This design was run with modified .lib files in place of the original ASAP7 PDK's. Gate delays, capacitances and power were changed (see the excerpt below), so these are not the results of the original ASAP7. The PDK's .lef, .gds and wire RC files are unchanged.

File: src/rtl/alu_pkg.sv
// alu_pkg
// Shared definitions for the 4-bit ALU slice: the datapath width, the
// op_sel encodings and the packed status-flag bundle that the top level
// registers alongside the result.
package alu_pkg;

  localparam int ALU_W = 4;

  localparam logic [1:0] OP_ADD = 2'b00;
  localparam logic [1:0] OP_AND = 2'b01;
  localparam logic [1:0] OP_OR  = 2'b10;
  localparam logic [1:0] OP_XOR = 2'b11;

  // Status flags travel together so that the next-state logic and the
  // output register stay in step.
  typedef struct packed {
    logic carry;
    logic overflow;
    logic zero;
    logic negative;
  } alu_flags_t;

  // Flag values after reset: the result is 0, so zero must read as 1.
  localparam alu_flags_t FLAGS_RESET = '{carry: 1'b0, overflow: 1'b0,
                                        zero: 1'b1, negative: 1'b0};

endpackage

File: src/rtl/alu_4b_adder.sv
// alu_4b_adder
// Purely combinational ripple-carry adder for the ALU datapath.
// Ports:
//   i_a, i_b     : ALU_W-bit addends (unsigned or two's complement)
//   o_sum        : sum modulo 2**ALU_W
//   o_carry      : carry-out of the most significant bit
//   o_overflow   : signed overflow (operands agree in sign, sum does not)
module alu_4b_adder
  import alu_pkg::*;
(
  input  logic [ALU_W-1:0] i_a,
  input  logic [ALU_W-1:0] i_b,
  output logic [ALU_W-1:0] o_sum,
  output logic             o_carry,
  output logic             o_overflow
);

  logic [ALU_W:0] w_c;

  assign w_c[0] = 1'b0;

  // One full adder per bit; the carry chain ripples from bit 0 upward.
  for (genvar gi = 0; gi < ALU_W; gi++) begin : g_bit
    assign o_sum[gi]  = i_a[gi] ^ i_b[gi] ^ w_c[gi];
    assign w_c[gi+1]  = (i_a[gi] & i_b[gi]) | (w_c[gi] & (i_a[gi] ^ i_b[gi]));
  end

  assign o_carry    = w_c[ALU_W];
  assign o_overflow = (i_a[ALU_W-1] == i_b[ALU_W-1]) &&
                      (o_sum[ALU_W-1] != i_a[ALU_W-1]);

endmodule

File: src/rtl/alu_4b.sv
// alu_4b
// Registered 4-bit ALU: ADD / AND / OR / XOR with carry, overflow, zero
// and negative flags. A request sampled with in_valid high produces its
// result and a one-cycle out_valid pulse on the following cycle; while
// in_valid is low the result and flags hold.
// Ports:
//   clk       : rising-edge clock
//   rst       : synchronous active-high reset (wins over in_valid)
//   in_valid  : request strobe
//   A, B      : 4-bit operands
//   op_sel    : 00 ADD, 01 AND, 10 OR, 11 XOR
//   result    : registered result
//   carry     : ADD carry-out, 0 for logic ops
//   overflow  : ADD signed overflow, 0 for logic ops
//   zero      : result == 0
//   negative  : result[3]
//   out_valid : one-cycle pulse per accepted request
module alu_4b
  import alu_pkg::*;
(
  input  logic             clk,
  input  logic             rst,
  input  logic             in_valid,
  input  logic [ALU_W-1:0] A,
  input  logic [ALU_W-1:0] B,
  input  logic [1:0]       op_sel,
  output logic [ALU_W-1:0] result,
  output logic             carry,
  output logic             overflow,
  output logic             zero,
  output logic             negative,
  output logic             out_valid
);

  logic [ALU_W-1:0] w_sum;
  logic             w_add_carry;
  logic             w_add_ovf;
  logic [ALU_W-1:0] w_result;
  alu_flags_t       w_flags;

  logic [ALU_W-1:0] r_result;
  alu_flags_t       r_flags;
  logic             r_valid;

  alu_4b_adder u_adder (
    .i_a        (A),
    .i_b        (B),
    .o_sum      (w_sum),
    .o_carry    (w_add_carry),
    .o_overflow (w_add_ovf)
  );

  // Operation mux plus flag derivation. Carry and overflow only carry
  // meaning for ADD and are forced low for the bitwise ops; zero and
  // negative always reflect the freshly selected result.
  always_comb begin
    w_result         = '0;
    w_flags.carry    = 1'b0;
    w_flags.overflow = 1'b0;
    unique case (op_sel)
      OP_ADD: begin
        w_result         = w_sum;
        w_flags.carry    = w_add_carry;
        w_flags.overflow = w_add_ovf;
      end
      OP_AND:  w_result = A & B;
      OP_OR:   w_result = A | B;
      OP_XOR:  w_result = A ^ B;
      default: w_result = '0;
    endcase
    w_flags.zero     = (w_result == '0);
    w_flags.negative = w_result[ALU_W-1];
  end

  // Output register stage. Reset takes priority, so a request arriving
  // together with rst is simply dropped. Otherwise out_valid mirrors the
  // previous cycle's in_valid and the datapath only loads on a request,
  // which gives the hold-when-idle behaviour.
  always_ff @(posedge clk) begin
    if (rst) begin
      r_result <= '0;
      r_flags  <= FLAGS_RESET;
      r_valid  <= 1'b0;
    end else begin
      r_valid <= in_valid;
      if (in_valid) begin
        r_result <= w_result;
        r_flags  <= w_flags;
      end
    end
  end

  assign result    = r_result;
  assign carry     = r_flags.carry;
  assign overflow  = r_flags.overflow;
  assign zero      = r_flags.zero;
  assign negative  = r_flags.negative;
  assign out_valid = r_valid;

endmodule

File: config.mk
export PLATFORM = asap7
export DESIGN_NAME = alu_4b
export DESIGN_NICKNAME = d
export VERILOG_FILES = /design/src/rtl/alu_pkg.sv /design/src/rtl/alu_4b_adder.sv /design/src/rtl/alu_4b.sv
export SDC_FILE = /design/constraint.sdc
export NUM_CORES = 1
export LEC_CHECK = 0
export BUFFER_PORTS_ARGS = -buffer_cell BUFx2_ASAP7_75t_R
export CAP_MARGIN = 15
export CORE_MARGIN = 2
export CORE_UTILIZATION = 40
export CORNER = TC
export CTS_CLUSTER_DIAMETER = 15
export CTS_CLUSTER_SIZE = 25
export DETAILED_ROUTE_END_ITERATION = 8
export PLACE_DENSITY = 0.7
export SYNTH_ARGS = -nofsm -noshare
export SYNTH_HDL_FRONTEND = slang
export SYNTH_SLANG_ARGS = --single-unit
export TC_NLDM_LIB_FILES = /design/modified/asap7sc7p5t_AO_RVT_TT_nldm_211120.lib /design/modified/asap7sc7p5t_INVBUF_RVT_TT_nldm_220122.lib /design/modified/asap7sc7p5t_OA_RVT_TT_nldm_211120.lib /design/modified/asap7sc7p5t_SIMPLE_RVT_TT_nldm_211120.lib /design/modified/asap7sc7p5t_SEQ_RVT_TT_nldm_220123.lib
File: constraint.sdc
# times in ps, capacitances in fF
create_clock -name clk -period 314 [get_ports clk]
set_input_delay 78.5 -clock clk [delete_from_list [all_inputs] [get_ports clk]]
set_output_delay 78.5 -clock clk [all_outputs]
set_load 0.5 [all_outputs]
File: asap7_excerpts/config.mk
# Some lines of asap7/config.mk
# The design's config.mk overrides what is set with ?=.
export DONT_USE_CELLS          = *x1p*_ASAP7* *xp*_ASAP7*
export DONT_USE_CELLS          += SDF* ICG*
export IO_PLACER_H             ?= M4
export IO_PLACER_V             ?= M5
export MIN_ROUTING_LAYER       ?= M2
export MIN_CLK_ROUTING_LAYER   ?= M4
export MAX_ROUTING_LAYER       ?= M7
File: asap7_excerpts/tech.lef
# Some lines of asap7/lef/asap7_tech_1x_201209.lef
LAYER M1
  TYPE ROUTING ;
  DIRECTION VERTICAL ;
  PITCH 0.036 ;
  WIDTH 0.018 ;
END M1
LAYER M2
  TYPE ROUTING ;
  DIRECTION HORIZONTAL ;
  WIDTH 0.018 ;
  PITCH 0.045 0.036 ;
END M2
LAYER M3
  TYPE ROUTING ;
  DIRECTION VERTICAL ;
  PITCH 0.036 ;
  WIDTH 0.018 ;
END M3
LAYER M4
  TYPE ROUTING ;
  DIRECTION HORIZONTAL ;
  PITCH 0.048 ;
  WIDTH 0.024 ;
END M4
LAYER M5
  TYPE ROUTING ;
  DIRECTION VERTICAL ;
  PITCH 0.048 ;
  WIDTH 0.024 ;
END M5
LAYER M6
  TYPE ROUTING ;
  DIRECTION HORIZONTAL ;
  PITCH 0.064 ;
  WIDTH 0.032 ;
END M6
LAYER M7
  TYPE ROUTING ;
  DIRECTION VERTICAL ;
  PITCH 0.064 ;
  WIDTH 0.032 ;
  TYPE ROUTING ;
  DIRECTION VERTICAL ;
END M7
# Some lines of asap7/lef/asap7sc7p5t_28_R_1x_220121a.lef
SITE asap7sc7p5t
  CLASS CORE ;
  SIZE 0.054 BY 0.270 ;
END asap7sc7p5t
File: asap7_excerpts/setRC.tcl
# Some lines of asap7/setRC.tcl
# kohm/um and fF/um, for estimates until the routed wires are extracted.
set_layer_rc -layer M2 -resistance 4.62311E-02 -capacitance 1.84542E-01
set_layer_rc -layer M3 -resistance 3.63251E-02 -capacitance 1.53955E-01
set_layer_rc -layer M4 -resistance 2.03083E-02 -capacitance 1.89434E-01
set_layer_rc -layer M5 -resistance 1.93005E-02 -capacitance 1.71593E-01
set_layer_rc -layer M6 -resistance 1.18619E-02 -capacitance 1.76146E-01
set_layer_rc -layer M7 -resistance 1.25311E-02 -capacitance 1.47030E-01
set_wire_rc -signal -resistance 3.23151E-02 -capacitance 1.73323E-01
set_wire_rc -clock -resistance 5.13971E-02 -capacitance 1.44549E-01
File: asap7_excerpts/modified/cells.lib
/* Modified .lib (not the original ASAP7 values) */
/* Excerpt of the modified library that the flow read. It holds, for a selection of cell families,
   the type with the most instances after synthesis of the first run. Some cells of the worst setup
   path after synthesis of the first run are included. Delay tables are given for some arcs of that
   path, cut to the rows and columns near its slews and loads. Of an arc's conditions, only those
   that set its delay on the path are kept. The other tables are samples, cut to their first index
   points. All files have the units and conditions of the first. Everything else is left out. */
/* /design/modified/asap7sc7p5t_AO_RVT_TT_nldm_211120.lib (modified) */
library (asap7sc7p5t_AO_RVT_TT_nldm_211120) {
  delay_model : table_lookup;
  capacitive_load_unit (1,ff);
  leakage_power_unit : "1pW";
  time_unit : "1ps";
  voltage_unit : "1V";
  input_threshold_pct_fall : 50;
  input_threshold_pct_rise : 50;
  nom_voltage : 0.7;
  output_threshold_pct_fall : 50;
  output_threshold_pct_rise : 50;
  slew_lower_threshold_pct_fall : 10;
  slew_lower_threshold_pct_rise : 10;
  slew_upper_threshold_pct_fall : 90;
  slew_upper_threshold_pct_rise : 90;
  lu_table_template (delay_template_7x7_x1) {
    variable_1 : input_net_transition;
    variable_2 : total_output_net_capacitance;
  }
  cell (AOI21x1_ASAP7_75t_R) {
    area : 0.11664;
    leakage_power () {
      value : 186.63;
    }
    pin (Y) {
      direction : output;
      function : "(!A1 * !B) + (!A2 * !B)";
      timing () {
        related_pin : "A2";
        timing_sense : negative_unate;
        timing_type : combinational;
        cell_fall (delay_template_7x7_x1) {
          index_1 ("20, 40");
          index_2 ("0.36, 0.72, 1.44");
          values ( \
            "5.03536, 5.70175, 6.94793", \
            "6.37588, 7.21802, 8.72529" \
          );
        }
      }
    }
    pin (A1) {
      direction : input;
      capacitance : 1.11252;
    }
    pin (A2) {
      direction : input;
      capacitance : 0.963289;
    }
    pin (B) {
      direction : input;
      capacitance : 1.13437;
    }
  }
}
/* /design/modified/asap7sc7p5t_INVBUF_RVT_TT_nldm_220122.lib (modified) */
library (asap7sc7p5t_INVBUF_RVT_TT_nldm_211120) {
  lu_table_template (delay_template_7x7_x1) {
    variable_1 : input_net_transition;
    variable_2 : total_output_net_capacitance;
  }
  power_lut_template (power_template_7x7_x1) {
    variable_1 : input_transition_time;
    variable_2 : total_output_net_capacitance;
  }
  cell (BUFx6f_ASAP7_75t_R) {
    area : 0.1458;
    leakage_power () {
      value : 867.657;
    }
    pin (Y) {
      direction : output;
      function : "A";
      timing () {
        related_pin : "A";
        timing_sense : positive_unate;
        timing_type : combinational;
        cell_rise (delay_template_7x7_x1) {
          index_1 ("5, 10, 20");
          index_2 ("2.88, 5.76, 11.52");
          values ( \
            "12.1918, 14.2016, 17.7312", \
            "13.6285, 15.6342, 19.1688", \
            "16.3722, 18.3697, 21.8897" \
          );
        }
      }
    }
    pin (A) {
      direction : input;
      capacitance : 1.31113;
    }
  }
  cell (INVx1_ASAP7_75t_R) {
    area : 0.04374;
    leakage_power () {
      value : 71.1107;
    }
    pin (Y) {
      direction : output;
      function : "!A";
      timing () {
        related_pin : "A";
        timing_sense : negative_unate;
        timing_type : combinational;
        cell_rise (delay_template_7x7_x1) {
          index_1 ("5, 10");
          index_2 ("1.44, 2.88, 5.76");
          values ( \
            "8.46348, 13.3949, 23.199", \
            "9.98967, 14.8891, 24.7147" \
          );
        }
      }
      internal_power () {
        related_pin : "A";
        rise_power (power_template_7x7_x1) {
          index_1 ("5, 10");
          index_2 ("0.72, 1.44");
          values ( \
            "0.0741614, 0.0761018", \
            "0.0709046, 0.0727352" \
          );
        }
      }
    }
    pin (A) {
      direction : input;
      capacitance : 0.582732;
    }
  }
}
/* /design/modified/asap7sc7p5t_OA_RVT_TT_nldm_211120.lib (modified) */
library (asap7sc7p5t_OA_RVT_TT_nldm_211120) {
  lu_table_template (delay_template_7x7_x1) {
    variable_1 : input_net_transition;
    variable_2 : total_output_net_capacitance;
  }
  cell (OA211x2_ASAP7_75t_R) {
    area : 0.11664;
    leakage_power () {
      value : 198.058;
    }
    pin (Y) {
      direction : output;
      function : "(A1 * B * C) + (A2 * B * C)";
      timing () {
        related_pin : "C";
        timing_sense : positive_unate;
        timing_type : combinational;
        when : "(A1 * !A2 * B)";
        cell_rise (delay_template_7x7_x1) {
          index_1 ("5, 10, 20");
          index_2 ("1.44, 2.88");
          values ( \
            "26.4264, 30.4466", \
            "27.4494, 31.4782", \
            "29.2536, 33.2738" \
          );
        }
      }
    }
    pin (A1) {
      direction : input;
      capacitance : 0.527139;
    }
    pin (A2) {
      direction : input;
      capacitance : 0.558261;
    }
    pin (B) {
      direction : input;
      capacitance : 0.425317;
    }
    pin (C) {
      direction : input;
      capacitance : 0.43681;
    }
  }
}
/* /design/modified/asap7sc7p5t_SIMPLE_RVT_TT_nldm_211120.lib (modified) */
library (asap7sc7p5t_SIMPLE_RVT_TT_nldm_211120) {
  lu_table_template (delay_template_7x7_x1) {
    variable_1 : input_net_transition;
    variable_2 : total_output_net_capacitance;
  }
  power_lut_template (power_template_7x7_x1) {
    variable_1 : input_transition_time;
    variable_2 : total_output_net_capacitance;
  }
  cell (AND3x1_ASAP7_75t_R) {
    area : 0.08748;
    leakage_power () {
      value : 153.155;
    }
    pin (Y) {
      direction : output;
      function : "(A * B * C)";
      timing () {
        related_pin : "A";
        timing_sense : positive_unate;
        timing_type : combinational;
        cell_rise (delay_template_7x7_x1) {
          index_1 ("5, 10");
          index_2 ("0.72, 1.44, 2.88");
          values ( \
            "15.3322, 17.9799, 22.5079", \
            "16.2393, 18.9201, 23.3961" \
          );
        }
      }
    }
    pin (A) {
      direction : input;
      capacitance : 0.613345;
    }
    pin (B) {
      direction : input;
      capacitance : 0.575136;
    }
    pin (C) {
      direction : input;
      capacitance : 0.574382;
    }
  }
  cell (FAx1_ASAP7_75t_R) {
    area : 0.20412;
    leakage_power () {
      value : 256.749;
    }
    pin (CON) {
      direction : output;
      function : "(!A * !B) + (!A * !CI) + (!B * !CI)";
      internal_power () {
        related_pin : "CI";
        when : "(!A * B)";
        rise_power (power_template_7x7_x1) {
          index_1 ("5, 10");
          index_2 ("0.72, 1.44, 2.88");
          values ( \
            "0.143248, 0.143804, 0.144331", \
            "0.142235, 0.142725, 0.143373" \
          );
        }
      }
    }
    pin (SN) {
      direction : output;
      function : "(A * B * !CI) + (A * !B * CI) + (!A * B * CI) + (!A * !B * !CI)";
      timing () {
        related_pin : "CI";
        timing_sense : positive_unate;
        timing_type : combinational;
        when : "(A * !B)";
        cell_rise (delay_template_7x7_x1) {
          index_1 ("40, 80");
          index_2 ("0.72, 1.44");
          values ( \
            "32.1614, 42.2172", \
            "38.3475, 49.5134" \
          );
        }
      }
    }
    pin (A) {
      direction : input;
      capacitance : 1.80869;
    }
    pin (B) {
      direction : input;
      capacitance : 1.97674;
    }
    pin (CI) {
      direction : input;
      capacitance : 1.47952;
    }
  }
  cell (NAND2x1_ASAP7_75t_R) {
    area : 0.08748;
    leakage_power () {
      value : 247.248;
    }
    pin (Y) {
      direction : output;
      function : "(!A) + (!B)";
      timing () {
        related_pin : "B";
        timing_sense : negative_unate;
        timing_type : combinational;
        cell_rise (delay_template_7x7_x1) {
          index_1 ("10, 20");
          index_2 ("0.72, 1.44, 2.88");
          values ( \
            "8.1296, 10.5349, 15.2338", \
            "10.6467, 13.4239, 18.1212" \
          );
        }
      }
    }
    pin (A) {
      direction : input;
      capacitance : 1.23773;
    }
    pin (B) {
      direction : input;
      capacitance : 1.23791;
    }
  }
  cell (NOR2x1_ASAP7_75t_R) {
    area : 0.08748;
    leakage_power () {
      value : 136.224;
    }
    pin (Y) {
      direction : output;
      function : "(!A * !B)";
      timing () {
        related_pin : "A";
        timing_sense : negative_unate;
        timing_type : combinational;
        cell_rise (delay_template_7x7_x1) {
          index_1 ("5, 10, 20");
          index_2 ("0.72, 1.44, 2.88");
          values ( \
            "8.9263, 11.6247, 16.9406", \
            "10.3724, 13.0921, 18.4357", \
            "12.6685, 15.6948, 21.067" \
          );
        }
      }
    }
    pin (A) {
      direction : input;
      capacitance : 1.1015;
    }
    pin (B) {
      direction : input;
      capacitance : 1.1189;
    }
  }
  cell (OR4x2_ASAP7_75t_R) {
    area : 0.11664;
    leakage_power () {
      value : 375.987;
    }
    pin (Y) {
      direction : output;
      function : "(A) + (B) + (C) + (D)";
      timing () {
        related_pin : "A";
        timing_sense : positive_unate;
        timing_type : combinational;
        cell_rise (delay_template_7x7_x1) {
          index_1 ("5, 10");
          index_2 ("1.44, 2.88");
          values ( \
            "14.7064, 17.8045", \
            "16.3809, 19.422" \
          );
        }
      }
    }
    pin (A) {
      direction : input;
      capacitance : 0.719045;
    }
    pin (B) {
      direction : input;
      capacitance : 0.667408;
    }
    pin (C) {
      direction : input;
      capacitance : 0.663472;
    }
    pin (D) {
      direction : input;
      capacitance : 0.684543;
    }
  }
  cell (XOR2x2_ASAP7_75t_R) {
    area : 0.16038;
    leakage_power () {
      value : 311.084;
    }
    pin (Y) {
      direction : output;
      function : "(A * !B) + (!A * B)";
      timing () {
        related_pin : "A";
        timing_sense : positive_unate;
        timing_type : combinational;
        when : "!B";
        cell_rise (delay_template_7x7_x1) {
          index_1 ("5, 10");
          index_2 ("1.44, 2.88, 5.76");
          values ( \
            "18.8138, 22.0046, 27.473", \
            "19.7991, 22.9876, 28.4559" \
          );
        }
      }
    }
    pin (A) {
      direction : input;
      capacitance : 0.939254;
    }
    pin (B) {
      direction : input;
      capacitance : 0.991472;
    }
  }
}
/* /design/modified/asap7sc7p5t_SEQ_RVT_TT_nldm_220123.lib (modified) */
library (asap7sc7p5t_SEQ_RVT_TT_nldm_220123) {
  lu_table_template (delay_template_7x7) {
    variable_1 : input_net_transition;
    variable_2 : total_output_net_capacitance;
  }
  power_lut_template (passive_power_template_7x1) {
    variable_1 : input_transition_time;
  }
  cell (DFFHQNx1_ASAP7_75t_R) {
    area : 0.2916;
    leakage_power () {
      value : 443.392;
    }
    pin (QN) {
      direction : output;
      function : "IQN";
      timing () {
        related_pin : "CLK";
        timing_sense : non_unate;
        timing_type : rising_edge;
        cell_rise (delay_template_7x7) {
          index_1 ("5, 10, 20");
          index_2 ("0.72, 1.44, 2.88");
          values ( \
            "30.4756, 33.643, 38.8017", \
            "31.5973, 34.7683, 39.9281", \
            "33.7152, 36.8871, 42.0463" \
          );
        }
      }
    }
    pin (CLK) {
      direction : input;
      capacitance : 0.550694;
      internal_power () {
        when : "(!D * !QN)";
        fall_power (passive_power_template_7x1) {
          index_1 ("5, 10, 20");
          values ( \
            "0.332825, 0.330835, 0.327413" \
          );
        }
      }
    }
    pin (D) {
      direction : input;
      capacitance : 0.648234;
    }
    ff (IQN,IQNN) {
      clocked_on : "CLK";
      next_state : "!D";
    }
  }
}
# results with the modified .lib
# Cells and area after synthesis of the first run, for the excerpt's cell types
# synth_cells_by_type
cell,count,area_um2
INVx1,18,0.787
DFFHQNx1,8,2.333
NAND2x1,5,0.437
NOR2x1,4,0.350
FAx1,3,0.612
AOI21x1,3,0.350
OA211x2,3,0.350
AND3x1,3,0.262
XOR2x2,2,0.321
BUFx6f,2,0.292
OR4x2,2,0.233
other types (13),18,2.056
total,71,8.384

# Cell delays on the worst setup path before layout of the first run
# OpenSTA, ideal clock, no wires.
# synth_path_start
kind,input to register
input_arrival_ps,78.5
# synth_arcs
cell,arc,edges,input_transition_ps,fanout,load_cap_fF,cell_delay_ps
INVx1,A -> Y,fall -> rise,0.0,2,2.53,10.7
FAx1,B -> CON,rise -> fall,20.8,1,1.48,18.4
FAx1,CI -> CON,fall -> rise,23.7,3,2.63,29.0
FAx1,CI -> SN,rise -> rise,47.6,1,0.96,36.8
AOI21x1,A2 -> Y,rise -> fall,32.4,1,0.63,6.4
OA21x2,A2 -> Y,fall -> fall,7.0,2,1.85,24.5
NAND2x1,B -> Y,fall -> rise,12.4,1,0.44,7.7
OA211x2,C -> Y,rise -> rise,9.7,1,0.65,25.2
# synth_capture
arrival_ps,237.3
t_required_ps,300.9
slack_ps,63.6

# results with the modified .lib
==> results.cfg, run 1 <==
[outcome]
status = completed

[global_route]
grt_pass1_vias = 609
grt_overflow_total = 0
grt_max_degree = 11
grt_pass1_wl_um = 269
grt.total_usage_pct = 2.83

[timing]
relSlewSlack_pct = 84.4
clock.fmax_ghz = 4.10
post-route-period-util_pct = 77.7
post-route-min-period_ps = 244
drv_slew = 0
rsz0062_at_grt = false
clock_skew_ps = 0
tns_ps = 0
hold_violations = 0
setup_violations = 0
tightest_slew_ps = 49.8
fin_hold_ws_ps = 34.8

[cts]
cts_setup_buffers = 0
htreeDepth = 1
clock-root-buffer = BUFx2
clockBufferDepth = 2
postCtsHoldBufs = 0
cts-buffers-inserted = 3
clkTransAtPathRegs_ps = 13
clock-sinks = 8
cts-resized-gates = 0
cts_tree = done
clock_latency_ps = 31

[worst_setup_path]
crit_top_cell = FAx1
arrival_ps = 271
cp_cell_sequence = BUFx2 -> NAND2x1 -> FAx1 -> FAx1 -> FAx1 -> AOI21x1 -> OA21x2 -> NAND2x1 -> OA211x2
path_class = primary input to flop
cp-end-kind = flop
cp_slowest_cell = FAx1
critPathMaxStageDelay_ps = 43
required_ps = 341
crit_fanout = 3
critPathLaunchType = primary input

[die]
core_area_sq_um = 19.4
num_rows = 16
fp.dieH_um = 8.58
num_io_pins = 22
die-width_um = 8.58
die-area_sq_um = 73.6
initial_core_util_pct = 43.3

[layout]
ff_latch_area_sq_um = 2.33
drive_above_1_share_pct = 41.8
antennaDiodeCount = 0
fin_nets = 109
area_growth_syn_to_layout_pct = 26.3
fill_cells = 122
multiInputGateArea_sq_um = 4.78

[synth]
ys_seq_area_share_pct = 27.8
ys_ff_latch = 8
synthArstFlopShare_pct = 0
ys.flop_type = DFFHQNx1
synth_cell_type_count = 24
synth_area_per_cell_sq_um = 0.118
yosysWarnings = 1
netlist_instances = 71
syn_area_sq_um = 8.38
syn_nets = 87

[routing]
ant_nets = 0
vias = 627
drc_errors = 0
dr.max_layer_used = M5
m2_length_um = 63
vias_per_cell = 5.10
m4_length_um = 11
dr_wl_m3_um = 69
dr.pass1.iters = 2
drt_wl_total_um = 161
post_drt_wl_per_cell_um = 1.31
drt_iter0_drc = 17

[job]
drv_cap = 0

[power_and_ir_drop]
ir_drop_uv = 1850
p_leak_nw = 13.8
powerDensity_mw_per_mm2 = 5800

[placement]
numPortBuffers = 21
place.gp.congestion = 0.478
dp_hpwl_um = 147

[hold_path]
worstHoldPathType = flop to flop
## report_power, final
part | total, mW | internal, mW | leakage, nW | switching, mW
combinational | 0.0235 | 0.0100 | 9.85 | 0.0135
sequential | 0.0195 | 0.0188 | 3.48 | 0.000645
clock | 0.0185 | 0.00767 | 0.434 | 0.0108
total | 0.0614 | 0.0365 | 13.8 | 0.0249
## cells in the mapped netlist (2+ instances only)
cell / instances / area [sq um]
INVx1: 18 / 0.787
DFFHQNx1: 8 / 2.33
NAND2x1: 5 / 0.437
NOR2x1: 4 / 0.350
AND3x1: 3 / 0.262
AO21x1: 3 / 0.262
AOI21x1: 3 / 0.350
FAx1: 3 / 0.612
OA211x2: 3 / 0.350
OA21x2: 3 / 0.306
AOI211x1: 2 / 0.350
BUFx6f: 2 / 0.292
OR4x2: 2 / 0.233
XOR2x2: 2 / 0.321
## area by class of cell
| cell class | instances | share of cell area, % |
|---|---|---|
| repair buffers | 21 | 14.5 |
| clock buffers | 3 | 2.07 |
| well taps | 32 | 8.82 |
| inverters | 18 | 7.44 |
| flip-flops and latches | 8 | 22.0 |
| multi-input cells | 41 | 45.2 |
## registers in the layout (all words and copies together), names as in the netlist
signal,cells
carry,1
out_valid,1
overflow,1
result,4
zero,1
## cells in the final DEF (no fill, tap or decap)
cell type | Yosys | final
DFFHQNx1 | 8 | 8
INVx1 | 18 | 18
NOR2x1 | 4 | 4
AOI211x1 | 2 | 2
AND3x2 | 1 | 1
FAx1 | 3 | 3
OA21x2 | 3 | 3
AOI221x1 | 1 | 1
AOI21x1 | 3 | 3
AND2x2 | 1 | 1
XOR2x2 | 2 | 2
OA211x2 | 3 | 3
BUFx2 | 1 | 24
AND3x1 | 3 | 3
OR4x2 | 2 | 2
MAJx2 | 1 | 1
AND4x1 | 1 | 1
AO221x1 | 1 | 1
OR2x2 | 1 | 1
OR3x1 | 1 | 1
AO21x1 | 3 | 3
NAND2x1 | 5 | 5
## worst paths after layout
| path | slack (ps) | end | depth (start not counted) | start |
|---|---|---|---|---|
| max | 70 | result[3] | 9 | B[0] |
| min | 35 | result[0] | 1 | result[0] |
| min reg2reg | 35 | result[0] | 1 | result[0] |
| max reg2reg | 237 | result[3] | 2 | result[3] |
## metrics by stage
stage	power, mW	setup WS [ps]	area [sq um]	util, %	instances
floorplan	0.0377	63.6	8.38	-	71
global placement	0.0433	41.9	10.4	53.5	120
detailed placement	0.0437	37.5	10.4	53.5	120
CTS	0.0619	69.1	10.6	54.7	123
global route	0.0646	63.8	10.6	54.7	123
finish	0.0614	70.1	10.6	54.7	123
## cells by family (layout without fill, tap and decap cells)
logic type | after synthesis | in the layout | share of synthesized area, %
buf+inv | 22 | 42 | 15.1
simple gates | 19 | 19 | 20.9
compound gates | 16 | 16 | 23.5
flops | 8 | 8 | 27.8
fa+ha+maj | 4 | 4 | 8.87
xor+xnor | 2 | 2 | 3.83
## worst max-delay path, delay by kind of cell
kind,cells,cell delay [ps]
compound gates,3,65
fa+ha+maj,3,90
buf+inv,1,16
simple gates,2,20
## routing by layer
metal  vias to the layer above  global-route usage (%)
M4                          12                    1.24
M2                         325                    5.54
M1                         262                       -
M5                           0                    2.68
M7                           -                       0
M3                          28                    4.63
M6                           0                       0
Power figures use the tool's default switching activity.
==> run 2: changes to the inputs <==
Settings changed: ABC_AREA set to 1, PLACE_DENSITY 0.7 to 0.72.
Clock period 314 ps to 198 ps, I/O delays scaled along.
# results with the modified .lib
==> results.cfg, run 2 <==
[outcome]
status = completed

[synth]
synth_top_area_share_pct = 26.6
syn_nets = 90
yosys-top-cells-area = DFFHQNx1 27%, AO21x1 12%, AND2x2 7.0%
ys.flop_type = DFFHQNx1
ys_seq_area_share_pct = 26.6
yosysTopAreaCell = DFFHQNx1
synth_cell_type_count = 23
ys_ff_latch = 8
netlist_instances = 74
synthArstFlopShare_pct = 0
yosysWarnings = 1
synth_area_per_cell_sq_um = 0.118
synthTopCellsByCount = 13 x INVx1, 12 x AO21x1, 8 x DFFHQNx1
synth_most_common_cell = INVx1
syn_area_sq_um = 8.76

[layout]
layout.cells.most_common_list = 24 x BUFx2, 12 x INVx1, 12 x AO21x1
largest_register_ffs = 4
fin_nets = 119
fin_area_sq_um = 11.6
fin_cells = 133
antennaDiodeCount = 0
area_growth_syn_to_layout_pct = 32.6
drive_above_1_share_pct = 45.5
final_common_cell = BUFx2

[cts]
cts-resized-gates = 0
clock-root-buffer = BUFx2
clkTransAtPathRegs_ps = 13
postCtsHoldBufs = 0
cts-buffers-inserted = 3
htreeDepth = 1
clockBufferDepth = 2
clock_latency_ps = 31
clock-sinks = 8
cts_tree = done
cts_setup_buffers = 0

[die]
die-area_sq_um = 75.3
fp.dieH_um = 8.68
num_io_pins = 22
core_area_sq_um = 19.8
num_rows = 16
die-width_um = 8.68
initial_core_util_pct = 44.2

[routing]
vias_per_cell = 5.01
vias = 666
drc_errors = 0
m4_length_um = 18
drt_iter0_drc = 9
dr.pass1.iters = 2
dr_wl_m3_um = 69
m2_length_um = 65
drt_wl_total_um = 168
post_drt_wl_per_cell_um = 1.26
ant_nets = 0

[placement]
place_area_sq_um = 11.4
place.gp.congestion = 0.471
dp_cells = 130
numPortBuffers = 21
dp_hpwl_um = 155

[job]
drv_cap = 0

[timing]
tns_ps = 0
setup_violations = 0
post-route-min-period_ps = 190
clock.fmax_ghz = 5.27
post-route-period-util_pct = 95.8
drv_slew = 0
relSlewSlack_pct = 84.4
hold_violations = 0
clock_skew_ps = 0
tightest_slew_ps = 49.9
rsz0062_at_grt = false

[worst_setup_path]
timing.rr.end = result[2]
path_class = primary input to flop
r2r_start = result[2]
critPathLaunchType = primary input
rrSetupSlack_ps = 117
crit_fanout = 2
cp-startpoint = A[0]
cp-end-kind = flop
r2r_cells = 3
critPathCapture = zero
arrival_ps = 213
required_ps = 221

[hold_path]
worstHoldPathType = primary input to flop
hold_start = rst

[global_route]
grt.total_usage_pct = 2.92
grt_pass1_wl_um = 287
grt_max_degree = 9
grt_pass1_vias = 670
grt_overflow_total = 0

[power_and_ir_drop]
p_leak_nw = 15.5
powerDensity_mw_per_mm2 = 8780
ir_drop_uv = 2770
run 2: cell types whose count changed in the layout (fill, tap and decap cells not counted), moves of 4 or more:
| cell | before | now |
|---|---|---|
| AND2x2 | 1 | 7 |
| AO21x1 | 3 | 12 |
| BUFx3 | 0 | 5 |
| INVx1 | 18 | 12 |
| INVx2 | 0 | 4 |
run 2: final cells by class:
class	instances	area, sq um
fill	121	8.21
multi-input combinational	47	5.29
sequential	8	2.33
timing repair buffer	26	1.97
tap	32	0.933
inverter	17	0.875
clock buffer	3	0.219
run 2: cells by family (layout without fill, tap and decap cells):
family / Yosys count / count (layout) / synth area share [%]
fa+ha+maj: 3 / 3 / 6.99
flops: 8 / 8 / 26.6
compound gates: 25 / 25 / 31.1
buf+inv: 19 / 46 / 13.6
simple gates: 18 / 18 / 19.8
xor+xnor: 1 / 1 / 1.83
run 2: where the power goes:
group / leakage (nW) / switching, mW / internal (mW)
sequential: 3.48 / 0.00122 / 0.0299
combinational: 11.6 / 0.0234 / 0.0191
clock: 0.434 / 0.0163 / 0.0121
total: 15.5 / 0.0409 / 0.0612
run 2: worst min-delay path by stage:
stage,to,cells past startpoint
global route,result[0],2
detailed placement,result[0],1
global placement,result[0],1
finish,result[0],2
CTS,result[0],2
floorplan,result[0],1
run 2: worst max-delay path, stage by stage:
cell and delay (ps):
BUFx2 17, NAND2x2 12, FAx1 18, FAx1 31, FAx1 37, AND3x1 15, AO21x1 14, AOI211x1 7
AO21x2 10
run 2: routing by layer:
| layer | track usage, % | part of all wire [%] |
|---|---|---|
| M2 | 6.06 | 39 |
| M3 | 4.90 | 41 |
| M4 | 1.01 | 11 |
| M5 | 2.53 | 8.9 |
| M6 | 0 | 0 |
| M7 | 0 | 0 |
run 2: through the flow:
step           utilization, %  power [mW]  setup WS, ps  hold slack, ps
6_report                 58.6       0.102          8.26            31.1
3_3_place_gp             57.5      0.0743         -14.7            35.1
3_5_place_dp             57.5      0.0749         -22.7            35.3
5_1_grt                  58.6       0.108          3.21            30.5
2_1_floorplan               -      0.0608         -1.10            33.3
4_1_cts                  58.6       0.103          8.04            30.6
==> run 3: changes to the inputs <==
Settings changed: SYNTH_HIERARCHICAL set to 1, SYNTH_MINIMUM_KEEP_SIZE set to 0.
# results with the modified .lib
==> results.cfg, run 3 <==
[worst_setup_path]
r2r_cells = 3
path_class = primary input to flop
timing.rr.end = overflow
cp_top_family = adder cells
crit_fanout = 2
rrSetupSlack_ps = 108
arrival_ps = 224
cp_slowest_cell = FAx1
cp-end-kind = flop
cp_num_buf_inv = 4
required_ps = 221
r2r_start = overflow
cp_cell_sequence = BUFx12f -> AND2x4 -> FAx1 -> INVx1 -> FAx1 -> INVx1 -> FAx1 -> INVx1 -> AO21x1 -> OR2x2 -> AO21x1 -> AND2x4
critPathMaxStageDelay_ps = 29
critPathLaunchType = primary input

[timing]
drv_slew = 0
tns_ps = -3.35
fin_ws_ps = -3.35
post-route-period-util_pct = 102
relSlewSlack_pct = 87.6
clock.fmax_ghz = 4.97
clock_skew_ps = 0
hold_violations = 0
post-route-min-period_ps = 201
setup_violations = 1
rsz0062_at_grt = true
tightest_slew_ps = 39.7

[synth]
synth_area_per_cell_sq_um = 0.113
ys.flop_type = DFFHQNx1
yosysWarnings = 33
syn_nets = 96
synthTopCellsByCount = 17 x INVx1, 10 x OA21x2, 9 x AO21x1
yosys-top-cells-area = DFFHQNx1 26%, OA21x2 11%, AO21x1 8.7%
synthArstFlopShare_pct = 0
syn_area_sq_um = 9.05
ys_ff_latch = 8
netlist_instances = 80
synth_top_area_share_pct = 25.8
yosysTopAreaCell = DFFHQNx1
synth_most_common_cell = INVx1
synth_cell_type_count = 21
ys_seq_area_share_pct = 25.8

[cts]
clkTransAtPathRegs_ps = 13
cts_setup_buffers = 0
clockBufferDepth = 2
htreeDepth = 1
postCtsHoldBufs = 0
cts_tree = done
clock_latency_ps = 31
clock-sinks = 8
clock-root-buffer = BUFx2
cts-buffers-inserted = 3

[placement]
numPortBuffers = 21
dp_hpwl_um = 154
place.gp.congestion = 0.474
place_area_sq_um = 12.0

[outcome]
violations = setup timing
status = finished with violations

[global_route]
grt_pass1_vias = 706
grt.total_usage_pct = 3.00
grt_max_degree = 9
grt_overflow_total = 0
grt_pass1_wl_um = 298

[die]
initial_core_util_pct = 42.0
num_io_pins = 22
fp.dieH_um = 8.76
core_area_sq_um = 21.6
num_rows = 17
die-area_sq_um = 76.7
die-width_um = 8.76

[power_and_ir_drop]
seq_power_share_pct = 28.3
p_leak_nw = 17.1
switching_power_uw = 43.3
ir_drop_uv = 3620
p_int_uw = 65.9
p_sw_share_pct = 39.6
combPwrFrac_pct = 45.5
powerDensity_mw_per_mm2 = 8730
power_frac_clock_pct = 26.2

[job]
drv_cap = 0

[hold_path]
worstHoldPathType = primary input to flop
min_to = zero
hold_depth = 3
hold_start = rst

[layout]
fin_nets = 127
drive_above_1_share_pct = 47.7
antennaDiodeCount = 0
fin_area_sq_um = 12.5
area_growth_syn_to_layout_pct = 38.2
layout.cells.most_common_list = 22 x BUFx2, 17 x INVx1, 10 x OA21x2
largest_register_ffs = 4
final_common_cell = BUFx2

[routing]
drt_iter0_drc = 13
drc_errors = 0
vias_per_cell = 4.77
ant_nets = 0
drt_wl_total_um = 165
dr.pass1.iters = 3
vias = 682
post_drt_wl_per_cell_um = 1.15
-- run 3: area by class of cell --
cell class	instances	area, sq um
Sequential cell	8	2.33
Timing Repair Buffer	28	2.41
Fill cell	128	9.05
Clock buffer	3	0.219
Multi-Input combinational cell	50	5.61
Tap cell	34	0.991
Inverter	20	0.948
-- run 3: logic make-up after synthesis --
| group | share of synthesized area, % |
|---|---|
| AOI/OAI and AO/OA | 34.8 |
| xor gates and xnor gates | 1.93 |
| adders and majority gates | 6.76 |
| buffers and inverters | 12.9 |
| DFF | 25.8 |
| and+or+nand+nor | 17.9 |
-- run 3: timing repair --
action,4_1_cts,5_1_grt
setup endpoints to repair,2,2
resized for setup,7,0
pin swaps,6,4
-- run 3: worst max-delay path by stage --
| stage | depth (start not counted) | from | endpoint | slack (ps) |
|---|---|---|---|---|
| floorplan | 11 | A[0] | result[3] | -25 |
| global placement | 12 | A[0] | result[3] | -35 |
| detailed placement | 12 | A[0] | result[3] | -36 |
| CTS | 12 | B[0] | result[3] | -6 |
| global route | 12 | B[0] | result[3] | -11 |
| finish | 12 | B[0] | result[3] | -3 |
-- run 3: power by group through the flow --
stage | registers, mW | logic (mW) | clock network [mW]
after global routing | 0.0311 | 0.0532 | 0.0313
after detailed placement | 0.0316 | 0.0492 | 0
after CTS | 0.0309 | 0.0505 | 0.0294
final | 0.0309 | 0.0497 | 0.0286
after global placement | 0.0316 | 0.0485 | 0
after floorplan | 0.0315 | 0.0324 | 0
-- run 3: per-stage QoR --
stage          hold slack (ps)  total power, mW  setup WS, ps  util [%]  instances
6_report                  40.9            0.109         -3.35      58.0        143
3_3_place_gp              47.4           0.0801         -34.7      55.8        140
3_5_place_dp              47.9           0.0808         -36.4      55.8        140
5_1_grt                   40.4            0.116         -10.6      58.0        143
2_1_floorplan             46.7           0.0639         -25.1         -         80
4_1_cts                   40.3            0.111         -5.56      58.0        143
-- run 3: layer usage --
metal,global-route usage (%),routed length [um],share of wire (%)
M2,5.89,70,42
M3,5.20,64,39
M4,2.27,22,13
M5,1.50,7,4.2
M6,0,0,0
M7,0,0,0
-- run 3: worst min-delay path, stage by stage --
cell and delay, ps:
BUFx2 13, AO21x1 9, AO21x1 9
